$ cat src/rtl/lcd_pkg.sv
// Shared constants for the HD44780 character LCD refresh sequencer.
package lcd_pkg;

    localparam logic [7:0] CMD_FUNC    = 8'h38;
    localparam logic [7:0] CMD_DISP_ON = 8'h0C;
    localparam logic [7:0] CMD_ENTRY   = 8'h06;
    localparam logic [7:0] CMD_CLEAR   = 8'h01;
    localparam logic [7:0] CMD_LINE0   = 8'h80;
    localparam logic [7:0] CMD_LINE1   = 8'hC0;
    localparam logic [7:0] CHAR_BLANK  = 8'hFE;

    localparam logic [2:0] ST_PWR  = 3'd0;
    localparam logic [2:0] ST_INIT = 3'd1;
    localparam logic [2:0] ST_IDLE = 3'd2;
    localparam logic [2:0] ST_TOPA = 3'd3;
    localparam logic [2:0] ST_TOPC = 3'd4;
    localparam logic [2:0] ST_BOTA = 3'd5;
    localparam logic [2:0] ST_BOTC = 3'd6;

    localparam int unsigned INIT_N = 5;

    // Power-up command list, in issue order.
    function automatic logic [7:0] init_cmd(input logic [2:0] idx);
        case (idx)
            3'd0, 3'd1: init_cmd = CMD_FUNC;
            3'd2:       init_cmd = CMD_DISP_ON;
            3'd3:       init_cmd = CMD_ENTRY;
            default:    init_cmd = CMD_CLEAR;
        endcase
    endfunction

endpackage

$ cat src/rtl/lcd_byte_writer.sv
// One LCD bus write: setup cycle, enable pulse, then settle wait.
// o_done_c flags the last settle cycle so the next start can follow back-to-back.
module lcd_byte_writer
    import lcd_pkg::*;
#(
    parameter int unsigned T_E   = 12,
    parameter int unsigned T_CMD = 2000,
    parameter int unsigned T_CLR = 82000
) (
    input  logic       clk,
    input  logic       rst_n,
    input  logic       i_start,
    input  logic [7:0] i_byte,
    input  logic       i_rs,
    output logic [7:0] o_data,
    output logic       o_rs,
    output logic       o_e,
    output logic       o_done_c
);

    localparam int unsigned T_W   = (T_CLR > T_CMD) ? T_CLR : T_CMD;
    localparam int unsigned T_MAX = (T_W > T_E) ? T_W : T_E;
    localparam int unsigned CW    = $clog2(T_MAX + 1);

    localparam logic [1:0] PH_IDLE   = 2'd0;
    localparam logic [1:0] PH_SETUP  = 2'd1;
    localparam logic [1:0] PH_E      = 2'd2;
    localparam logic [1:0] PH_SETTLE = 2'd3;

    logic [1:0]    r_phase, w_phase_n;
    logic [CW-1:0] r_cnt, w_cnt_n;
    logic          r_clr, w_clr_n;
    logic [7:0]    r_data, w_data_n;
    logic          r_rs, w_rs_n;
    logic          r_e, w_e_n;
    logic [CW-1:0] w_wait_last;
    logic          w_accept;

    assign w_wait_last = r_clr ? CW'(T_CLR - 1) : CW'(T_CMD - 1);
    assign o_done_c    = (r_phase == PH_SETTLE) && (r_cnt == w_wait_last);
    assign w_accept    = i_start && ((r_phase == PH_IDLE) || o_done_c);

    always_ff @(posedge clk) begin
        if (!rst_n) begin
            r_phase <= PH_IDLE;
            r_cnt   <= '0;
            r_clr   <= 1'b0;
            r_data  <= 8'h00;
            r_rs    <= 1'b0;
            r_e     <= 1'b0;
        end else begin
            r_phase <= w_phase_n;
            r_cnt   <= w_cnt_n;
            r_clr   <= w_clr_n;
            r_data  <= w_data_n;
            r_rs    <= w_rs_n;
            r_e     <= w_e_n;
        end
    end

    always_comb begin
        w_phase_n = r_phase;
        w_cnt_n   = r_cnt;
        w_clr_n   = r_clr;
        w_data_n  = r_data;
        w_rs_n    = r_rs;
        w_e_n     = r_e;
        case (r_phase)
            PH_SETUP: begin
                w_phase_n = PH_E;
                w_e_n     = 1'b1;
                w_cnt_n   = '0;
            end
            PH_E: begin
                if (r_cnt == CW'(T_E - 1)) begin
                    w_phase_n = PH_SETTLE;
                    w_e_n     = 1'b0;
                    w_cnt_n   = '0;
                end else begin
                    w_cnt_n = r_cnt + CW'(1);
                end
            end
            PH_SETTLE: begin
                if (o_done_c) w_phase_n = PH_IDLE;
                else          w_cnt_n   = r_cnt + CW'(1);
            end
            default: ;
        endcase
        // Data and rs are only replaced when a new write is accepted.
        if (w_accept) begin
            w_phase_n = PH_SETUP;
            w_cnt_n   = '0;
            w_data_n  = i_byte;
            w_rs_n    = i_rs;
            w_clr_n   = !i_rs && (i_byte == CMD_CLEAR);
            w_e_n     = 1'b0;
        end
    end

    assign o_data = r_data;
    assign o_rs   = r_rs;
    assign o_e    = r_e;

endmodule

$ cat src/rtl/lcd_refresh_ctrl.sv
// Owns the LCD bus: power-up wait, init list, then full two-line rewrites
// whenever the mode tag or bottom line changes or a refresh is forced.
module lcd_refresh_ctrl
    import lcd_pkg::*;
#(
    parameter int unsigned T_PWR = 750000,
    parameter int unsigned T_E   = 12,
    parameter int unsigned T_CMD = 2000,
    parameter int unsigned T_CLR = 82000,
    parameter int unsigned BOT_N = 16
) (
    input  logic               clk,
    input  logic               rst_n,
    input  logic [23:0]        top_chac,
    input  logic [8*BOT_N-1:0] bot_chac,
    input  logic               force_refresh,
    output logic [7:0]         lcd_data,
    output logic               lcd_rs,
    output logic               lcd_rw,
    output logic               lcd_e,
    output logic               ready,
    output logic               refresh_done
);

    localparam int unsigned WW  = $clog2(((T_PWR > T_CLR) ? T_PWR : T_CLR) + 1);
    localparam int unsigned IW  = ($clog2(BOT_N) < 3) ? 3 : $clog2(BOT_N);
    localparam int unsigned BW  = 8 * BOT_N;
    localparam int unsigned BIW = $clog2(BW);

    logic [2:0]     r_state, w_state_n;
    logic [WW-1:0]  r_wait, w_wait_n;
    logic [IW-1:0]  r_idx, w_idx_n, w_idx_inc;
    logic           r_pending, w_pend_n;
    logic [23:0]    r_top_snap;
    logic [BW-1:0]  r_bot_snap;
    logic           r_ready, r_done, w_done_n;
    logic           w_start_c, w_rs, w_snap, w_after_init, w_diff, w_wr_done;
    logic [7:0]     w_byte, w_top_nx;
    logic [BIW-1:0] w_bot_lsb;

    assign w_idx_inc = r_idx + IW'(1);
    assign w_top_nx  = (w_idx_inc[1:0] == 2'd1) ? r_top_snap[15:8] : r_top_snap[7:0];
    assign w_bot_lsb = BIW'(BW - 8) - BIW'({w_idx_inc, 3'b000});

    always_ff @(posedge clk) begin
        if (!rst_n) begin
            r_state    <= ST_PWR;
            r_wait     <= '0;
            r_idx      <= '0;
            r_pending  <= 1'b1;
            r_top_snap <= {3{CHAR_BLANK}};
            r_bot_snap <= {BOT_N{CHAR_BLANK}};
            r_ready    <= 1'b0;
            r_done     <= 1'b0;
        end else begin
            r_state   <= w_state_n;
            r_wait    <= w_wait_n;
            r_idx     <= w_idx_n;
            r_pending <= w_pend_n;
            r_ready   <= (w_state_n == ST_IDLE) && !w_pend_n;
            r_done    <= w_done_n;
            if (w_snap) begin
                r_top_snap <= top_chac;
                r_bot_snap <= bot_chac;
            end
        end
    end

    // r_idx always names the byte currently in flight within the segment.
    always_comb begin
        w_state_n = r_state;
        w_wait_n  = r_wait;
        w_idx_n   = r_idx;
        w_start_c = 1'b0;
        w_byte    = 8'h00;
        w_rs      = 1'b0;
        w_done_n  = 1'b0;
        w_snap    = 1'b0;
        case (r_state)
            ST_PWR: begin
                if (r_wait == WW'(T_PWR - 1)) begin
                    w_state_n = ST_INIT;
                    w_start_c = 1'b1;
                    w_byte    = init_cmd(3'd0);
                    w_idx_n   = '0;
                end else begin
                    w_wait_n = r_wait + WW'(1);
                end
            end
            ST_INIT: if (w_wr_done) begin
                if (r_idx == IW'(INIT_N - 1)) begin
                    w_state_n = ST_IDLE;
                end else begin
                    w_start_c = 1'b1;
                    w_byte    = init_cmd(w_idx_inc[2:0]);
                    w_idx_n   = w_idx_inc;
                end
            end
            ST_IDLE: if (r_pending) begin
                w_snap    = 1'b1;
                w_state_n = ST_TOPA;
                w_start_c = 1'b1;
                w_byte    = CMD_LINE0;
            end
            ST_TOPA: if (w_wr_done) begin
                w_state_n = ST_TOPC;
                w_start_c = 1'b1;
                w_rs      = 1'b1;
                w_byte    = r_top_snap[23:16];
                w_idx_n   = '0;
            end
            ST_TOPC: if (w_wr_done) begin
                w_start_c = 1'b1;
                if (r_idx == IW'(2)) begin
                    w_state_n = ST_BOTA;
                    w_byte    = CMD_LINE1;
                end else begin
                    w_rs    = 1'b1;
                    w_byte  = w_top_nx;
                    w_idx_n = w_idx_inc;
                end
            end
            ST_BOTA: if (w_wr_done) begin
                w_state_n = ST_BOTC;
                w_start_c = 1'b1;
                w_rs      = 1'b1;
                w_byte    = r_bot_snap[BW-1 -: 8];
                w_idx_n   = '0;
            end
            ST_BOTC: if (w_wr_done) begin
                if (r_idx == IW'(BOT_N - 1)) begin
                    w_state_n = ST_IDLE;
                    w_done_n  = 1'b1;
                end else begin
                    w_start_c = 1'b1;
                    w_rs      = 1'b1;
                    w_byte    = r_bot_snap[w_bot_lsb +: 8];
                    w_idx_n   = w_idx_inc;
                end
            end
            default: w_state_n = ST_PWR;
        endcase

        // Taking the snapshot absorbs any event seen in the same cycle.
        w_after_init = (r_state != ST_PWR) && (r_state != ST_INIT);
        w_diff       = (top_chac != r_top_snap) || (bot_chac != r_bot_snap);
        if (w_snap) w_pend_n = 1'b0;
        else        w_pend_n = r_pending || force_refresh || (w_after_init && w_diff);
    end

    lcd_byte_writer #(
        .T_E   (T_E),
        .T_CMD (T_CMD),
        .T_CLR (T_CLR)
    ) u_writer (
        .clk      (clk),
        .rst_n    (rst_n),
        .i_start  (w_start_c),
        .i_byte   (w_byte),
        .i_rs     (w_rs),
        .o_data   (lcd_data),
        .o_rs     (lcd_rs),
        .o_e      (lcd_e),
        .o_done_c (w_wr_done)
    );

    assign lcd_rw       = 1'b0;
    assign ready        = r_ready;
    assign refresh_done = r_done;

endmodule

$ cat config.mk
export PLATFORM = ihp-sg13g2
export DESIGN_NAME = lcd_refresh_ctrl
export DESIGN_NICKNAME = d
export VERILOG_FILES = /design/src/rtl/lcd_pkg.sv /design/src/rtl/lcd_byte_writer.sv /design/src/rtl/lcd_refresh_ctrl.sv
export SDC_FILE = /design/constraint.sdc
export NUM_CORES = 1
export LEC_CHECK = 0
export BUFFER_PORTS_ARGS = -buffer_cell sg13g2_buf_4
export CORE_MARGIN = 22
export CORE_UTILIZATION = 53
export DETAILED_ROUTE_END_ITERATION = 6
export HOLD_SLACK_MARGIN = 0.06
export PLACE_DENSITY = 0.89
export SETUP_SLACK_MARGIN = 0.3
export SYNTH_ARGS = -nofsm -noshare
export SYNTH_HDL_FRONTEND = slang
export SYNTH_HIERARCHICAL = 1
export SYNTH_SLANG_ARGS = --single-unit
$ cat constraint.sdc
create_clock -name clk -period 2 [get_ports clk]
set_input_delay 0.2 -clock clk [delete_from_list [all_inputs] [get_ports clk]]
set_output_delay 0.2 -clock clk [all_outputs]
set_load 0.01 [all_outputs]
==> metrics.yaml, run 1 <==
initial_core_util_pct: 54.1
clkSlewWorstSetupHoldPaths_ns: 0.03
dieArea_sq_mm: 0.0635
min_to: "r_bot_snap[72]"
clk_latency_ns: 0.31
die_x_um: 252
worst_pin_slew_ns: 0.350
via_per_inst: 6.41
wl_um: 60600
hold_depth: 3
diodes: 0
drv_fanout: 0
ys_seq_elements: 212
cts-buffers-inserted: 32
ys_seq_area_share_pct: 45.3
final_cells: 1924
hold_viol_final: 0
grt_pass1_wl_um: 89500
timing.final.crit_share_pct: 96.0
power.density_mw_per_mm2: 325
dp.cells: 1859
place.gp.congestion: 0.574
synth.area.mux_share_pct: 6.23
maxCapViolCount: 0
slowest_delay_ns: 0.28
grt_start_max_net_pins: 9
yosys.area_share.xor_xnor_pct: 11.2
stdcell_area_sq_mm: 0.0291
maxSlewViolCount: 0
status: "finished clean"
rows: 54
area_growth_pct: 26.8
rsz0062_at_grt: "true"
reg2reg_depth: 13
wl_per_cell_um: 31.5
hold_path_startpoint: "bot_chac[72]"
drc: 0
final_common_cell: "nand2_1"
critPathCaptureType: "flip-flop"
min-delay-path-class: "in -> reg"
power_mw: 9.45
synth_compound_area_share_pct: 5.53
grt_pass1_vias: 11900
r2r_start: "u_writer/r_phase[0]"
slew_headroom_pct: 86.0
start_kind: "flip-flop"
synth_warnings: 4
antenna_found_initial: 0
synth_comb_area_leader: "simple AND/OR/NAND/NOR gates"
drive_gt1_share_pct: 14.4
fin_setup_tns_ns: 0
htreeDepth: 2
syn-cell-area_sq_mm: 0.0229
crit_chain: "inv_1 -> or4_1 -> a221oi_1 -> nand2_2 -> inv_4 -> nor2b_2 -> and2_2 -> a221oi_1 -> inv_1 -> or4_1 -> nor3_1 -> nand4_1 -> o21ai_1"
max_clock_freq_mhz: 521
rrSetupSlack_ns: 0.08
finalCriticalPeriod_ns: 1.92
mostFrequentLayoutCells: "346 x nand2_1, 212 x tiehi, 205 x dfrbpq_1, 172 x buf_4, 166 x nand3_1"
drtPass1Iterations: 5
core_sq_mm: 0.0424
ant_nets: 0
num_vias: 12300
clockRootBuffer: "buf_8"
clk_path_buf_depth: 3
taps: 0
cp_max_fo: 7
dp_hpwl_um: 48400
arrival_ns: 2.09
cts_tree: "done"
drt_iter0_markers: 1175
timing.hold.ws_ns: 0.0808
die_h_um: 252
portBuffers: 166
critPathRequiredTime_ns: 2.17
crit_type: "reg -> reg"
setup_viol: 0
skew_ns: 0.0176
vdd_ir_drop_max_v: 0.0204
placed_cell_area_sq_mm: 0.0272
yosys.area_share.simple_pct: 27.6
synth.distinct_cells: 35
r2r_end: "u_writer/r_clr"
grtUsageTotal_pct: 12.2
post_synth.cell_area_avg_sq_um: 16.0
leakage_nw: 1040
ioPinCount: 168
slowest_stage: "a221oi_1"
cts.sinks: 212
overflow: 0
layout.nets: 2079
syn_inst: 1433
-- critical path: cells and delay by family, from the launching register on --
| kind | cells | cell delay [ns] |
|---|---|---|
| AOI/OAI and AO/OA | 3 | 0.48 |
| buffers and inverters | 3 | 0.22 |
| DFF | 1 | 0.22 |
| and+or+nand+nor | 7 | 0.85 |
-- power by group --
| part | internal (mW) | switching, mW | total [mW] |
|---|---|---|---|
| registers | 5.36 | 0.0102 | 5.37 |
| clock network | 2.21 | 1.25 | 3.46 |
| logic | 0.295 | 0.313 | 0.608 |
-- cell usage after synthesis (all sizes together) --
library cell | count | area (sq um)
and3 | 4 | 50.8
o21ai | 41 | 372
or2 | 3 | 27.2
tielo | 1 | 7.26
nor2 | 60 | 446
buf | 95 | 826
a221oi | 13 | 189
or4 | 3 | 43.5
a21oi | 51 | 468
nor4 | 44 | 501
nand2 | 355 | 2580
a22oi | 15 | 163
nor2b | 30 | 272
dfrbpq | 212 | 10400
xnor2 | 26 | 377
tiehi | 2 | 14.5
nand3 | 166 | 1510
nand2b | 11 | 99.8
a21o | 6 | 76.2
or3 | 2 | 25.4
mux2 | 20 | 363
nand3b | 5 | 63.5
inv | 19 | 103
and4 | 6 | 87.1
xor2 | 151 | 2190
and2 | 12 | 109
nor3 | 20 | 181
nand4 | 32 | 348
mux4 | 28 | 1070
-- area by class of cell --
cell class | count | area, sq um
Clock buffer | 33 | 1390
Clock inverter | 1 | 10.9
Inverter | 19 | 111
Timing Repair Buffer | 342 | 3910
Sequential cell | 212 | 10400
Tie cell | 213 | 1550
Fill cell | 1936 | 13300
Multi-Input combinational cell | 1104 | 11700
-- routing by layer --
metal   vias to the layer above  wire length (um)  global-route usage (%)
Metal1                     5870                 -                       -
Metal2                     5650             29000                    30.9
Metal3                      782             25300                    17.8
Metal4                       29              6320                    1.86
Metal5                        -                86                       0
-- worst max path at each step --
stage	endpoint	startpoint	cells after the start	slack, ns
after global placement	u_writer/r_clr	u_writer/r_cnt[7]	14	0.08
after CTS	u_writer/r_clr	u_writer/r_cnt[0]	12	0.18
after floorplan	u_writer/r_clr	u_writer/r_cnt[7]	15	0.17
after global routing	u_writer/r_clr	u_writer/r_cnt[10]	15	-0.04
final	u_writer/r_clr	u_writer/r_phase[0]	13	0.08
after detailed placement	r_idx[0]	u_writer/r_cnt[7]	11	0.009
-- registers in the layout, summed over array words and instances, names as in the netlist --
register          flops
r_pending             1
u_writer/r_cnt       17
r_wait               20
refresh_done          1
u_writer/o_data       8
r_idx                 4
ready                 1
u_writer/o_e          1
u_writer/r_clr        1
r_bot_snap          128
u_writer/o_rs         1
r_state               3
r_top_snap           24
u_writer/r_phase      2
-- logic make-up (layout without fill, tap and decap cells) --
family                    after synthesis  after routing
xor gates and xnor gates              177            177
and+or+nand+nor                       753            753
muxes                                  48             48
buffers and inverters                 114            395
other                                   3            213
DFF                                   212            212
AOI/OAI and AO/OA                     126            126
-- per-stage QoR --
step / util (%) / setup slack, ns
global route: 68.6 / -0.0420
detailed placement: 64.1 / 0.00910
CTS: 68.1 / 0.185
global placement: 64.1 / 0.0769
finish: 68.6 / 0.0805
floorplan: - / 0.168
-- what timing repair did --
item | 4_1_cts | 5_1_grt
endpoints found under the setup margin | 55 | 99
setup buffers | 18 | 8
hold endpoints to repair | 5 | 0
gates resized for setup | 28 | 28
hold buffers | 5 | 0
pin swaps | 15 | 22
Note: power is estimated with default switching activity, not from simulation.
==> run 2: changes to the inputs <==
--- a/config.mk
+++ b/config.mk
@@ -5,12 +5,13 @@
 export SDC_FILE = /design/constraint.sdc
 export NUM_CORES = 1
 export LEC_CHECK = 0
+export ABC_AREA = 1
 export BUFFER_PORTS_ARGS = -buffer_cell sg13g2_buf_4
 export CORE_MARGIN = 22
-export CORE_UTILIZATION = 53
+export CORE_UTILIZATION = 60
 export DETAILED_ROUTE_END_ITERATION = 6
 export HOLD_SLACK_MARGIN = 0.06
-export PLACE_DENSITY = 0.89
+export PLACE_DENSITY = 0.95
 export SETUP_SLACK_MARGIN = 0.3
 export SYNTH_ARGS = -nofsm -noshare
 export SYNTH_HDL_FRONTEND = slang
==> constraint.sdc (replaced) <==
create_clock -name clk -period 2.35 [get_ports clk]
set_input_delay 0.235 -clock clk [delete_from_list [all_inputs] [get_ports clk]]
set_output_delay 0.235 -clock clk [all_outputs]
set_load 0.01 [all_outputs]
==> run 2 against run 1 <==
Against the previous run:
- sequential cell count is the same
- wire length down 2.2%
- register-to-register slack improved by 0.23 ns
- count of clock-buffer cells in the layout unchanged
- non-clock buffer count down 53
- cell area decreased by 1.7%
- largest power group unchanged
- maximum frequency shrank 5.8%
==> metrics.yaml, run 2 <==
via_per_inst: 6.25  # -2.5%
clk_path_buf_depth: 3  # unchanged
ys_seq_area_share_pct: 45.3  # about the same
diodes: 0  # unchanged
rsz0062_at_grt: "true"
grt_pass1_wl_um: 88700  # -0.93%
skew_ns: 0.0205  # +0.00293 ns
layout.nets: 2255  # +8.5%
place.gp.congestion: 0.579  # +0.92%
wl_um: 59300  # -2.2%
drtPass1Iterations: 5  # unchanged
worst_pin_slew_ns: 0.359  # +0.00937 ns
power.density_mw_per_mm2: 297  # -8.5%
clockRootBuffer: "buf_8"
timing.hold.ws_ns: 0.104  # +0.0233 ns
synth_top_area_share_pct: 45.3  # about the same
power_mw: 8.49  # -10%
drive_gt1_share_pct: 12.6  # -1.8 points
post_synth.cell_area_avg_sq_um: 13.9  # -13%
arrival_ns: 2.20  # +0.11 ns
drc: 0  # unchanged
overflow: 0  # unchanged
cts.sinks: 212  # unchanged
critPathRequiredTime_ns: 2.51  # +0.34 ns
num_vias: 13100  # +6.5%
initial_core_util_pct: 60.9  # +6.9 points
n_fill_cell: 1511  # -22%
wl_metal2_um: 28400  # -1.9%
syn_inst: 1647  # +15%
taps: 0  # unchanged
ioPinCount: 168  # unchanged
regMostFlops: "r_bot_snap"
dp_hpwl_um: 47800  # -1.4%
area_growth_pct: 24.6
synth_flop_cell: "dfrbpq_1"
die_x_um: 240  # -5.0%
wl_metal4_um: 7060  # +12%
grtUsageTotal_pct: 13.3  # +1.1 points
start_kind: "flip-flop"
syn-cell-area_sq_mm: 0.0229  # about the same
min-delay-path-class: "in -> reg"
slew_headroom_pct: 85.7  # -0.37 points
cts-buffers-inserted: 32  # unchanged
ys_seq_elements: 212  # unchanged
clk_latency_ns: 0.31  # about the same
drv_fanout: 0  # unchanged
die_h_um: 240  # -5.0%
grt_pass1_vias: 12300  # +3.7%
hold_viol_final: 0  # unchanged
cts_tree: "done"
mostFrequentLayoutCells: "244 x inv_1, 212 x dfrbpq_1, 212 x tiehi, 201 x a21oi_1, 176 x o21ai_1"
leakage_nw: 793  # -24%
wl_per_cell_um: 28.2  # -10%
critPathCaptureType: "flip-flop"
finalCriticalPeriod_ns: 2.04  # +0.119 ns
drt_iter0_markers: 1304  # +11%
synth.distinct_cells: 34  # -2.9%
portBuffers: 166  # unchanged
dieArea_sq_mm: 0.0574  # -9.7%
final_common_cell: "inv_1"
maxSlewViolCount: 0  # unchanged
crit_type: "reg -> reg"
core_sq_mm: 0.0377  # -11%
cp_max_fo: 8  # +1
yosys-top-cells-area: "dfrbpq_1 45%, a21oi_1 7.9%, o21ai_1 7.0%"
yosysTopAreaCell: "dfrbpq_1"
ant_nets: 0  # unchanged
yosys.cell_count.top_type: "inv_1"
maxCapViolCount: 0  # unchanged
max_clock_freq_mhz: 491  # -5.8%
status: "finished clean"
antenna_found_initial: 0  # unchanged
setup_viol: 0  # unchanged
rows: 51  # -5.6%
timing.final.crit_share_pct: 86.7  # -9.2 points
clkSlewWorstSetupHoldPaths_ns: 0.03  # about the same
holdBufCountCts: 0  # -5
synth_warnings: 4  # unchanged
reg_top3: "r_bot_snap x128, r_top_snap x24, r_wait x20"
htreeDepth: 2  # unchanged
ys_top_cells_by_count: "248 x inv_1, 212 x dfrbpq_1, 201 x a21oi_1"
grt_start_max_net_pins: 9  # unchanged
vdd_ir_drop_max_v: 0.0103  # -49%
fin_setup_tns_ns: 0  # unchanged
largest_register_ffs: 128  # unchanged
wl_metal3_um: 23700  # -6.2%
==> run 2: cell count changes in the layout (fill, tap and decap cells not counted), moves of 96 or more <==
cell / before / now
xor2_1: 151 / 24
inv_1: 17 / 244
nor2_1: 47 / 143
o21ai_1: 41 / 176
a21oi_1: 47 / 201
nand3_1: 166 / 67
nand2_1: 346 / 147
==> run 2: logic make-up after synthesis <==
| family | share of synthesized area, % |
|---|---|
| buffers and inverters | 9.19 |
| AO/OA/AOI/OAI | 18.2 |
| other | 0.0949 |
| XOR/XNOR | 8.10 |
| AND/OR/NAND/NOR | 19.1 |
| flip-flops | 45.3 |
==> run 2: per-stage QoR <==
| stage | utilization, % | instances | setup slack [ns] | area [sq um] |
|---|---|---|---|---|
| finish | 75.9 | 2100 | 0.312 | 28600 |
| global route | 75.9 | 2100 | 0.231 | 28600 |
| CTS | 75.6 | 2090 | 0.322 | 28500 |
| detailed placement | 71.8 | 2055 | 0.196 | 27000 |
| global placement | 71.8 | 2055 | 0.249 | 27000 |
| floorplan | - | 1857 | 0.399 | 24500 |
==> run 2: final timing paths <==
| check | slack (ns) | from | to | cells past startpoint |
|---|---|---|---|---|
| setup / recovery | 0.31 | r_idx[1] | u_writer/r_clr | 13 |
| hold / removal | 0.10 | bot_chac[109] | r_bot_snap[109] | 3 |
| setup reg to reg | 0.31 | r_idx[1] | u_writer/r_clr | 13 |
| hold reg to reg | 0.31 | u_writer/r_clr | u_writer/r_clr | 2 |
==> run 2: timing repair <==
item | CTS | global route
setup endpoints to repair | 11 | 21
pin swaps | 1 | 6
gates resized for setup | 6 | 13
setup buffers | 1 | 10
==> run 2: power breakdown <==
group          internal [mW]  total [mW]  switching, mW
sequential              4.61        4.64         0.0301
combinational          0.349       0.908          0.559
clock                   1.88        2.94           1.06
total                   6.84        8.49           1.65
==> run 2: area by class of cell <==
cell class,instances,area [sq um],share of cell area (%)
timing repair buffer,289,3340,11.7
clock inverter,1,10.9,0.0381
multi-input combinational,1093,10500,36.6
tie,213,1550,5.41
inverter,259,1470,5.13
clock buffer,33,1390,4.85
sequential,212,10400,36.3
==> run 2: routing by layer <==
layer,GRT usage (%),share of wire (%),vias to the layer above
Metal5,0,0.23,-
Metal4,1.98,12,20
Metal3,18.8,40,968
Metal2,34.4,48,5876
Metal1,-,-,6265
==> run 2: worst max-delay path, cell delays in order (launching register included) <==
cell,delay [ns]
dfrbpq_1,0.24
nand2_2,0.12
xnor2_1,0.13
inv_1,0.18
buf_1,0.23
nand3_1,0.15
nand3_1,0.09
a21o_1,0.12
nand4_1,0.12
inv_1,0.11
nand4_1,0.15
nor4_2,0.11
o21ai_1,0.09
a21oi_1,0.07
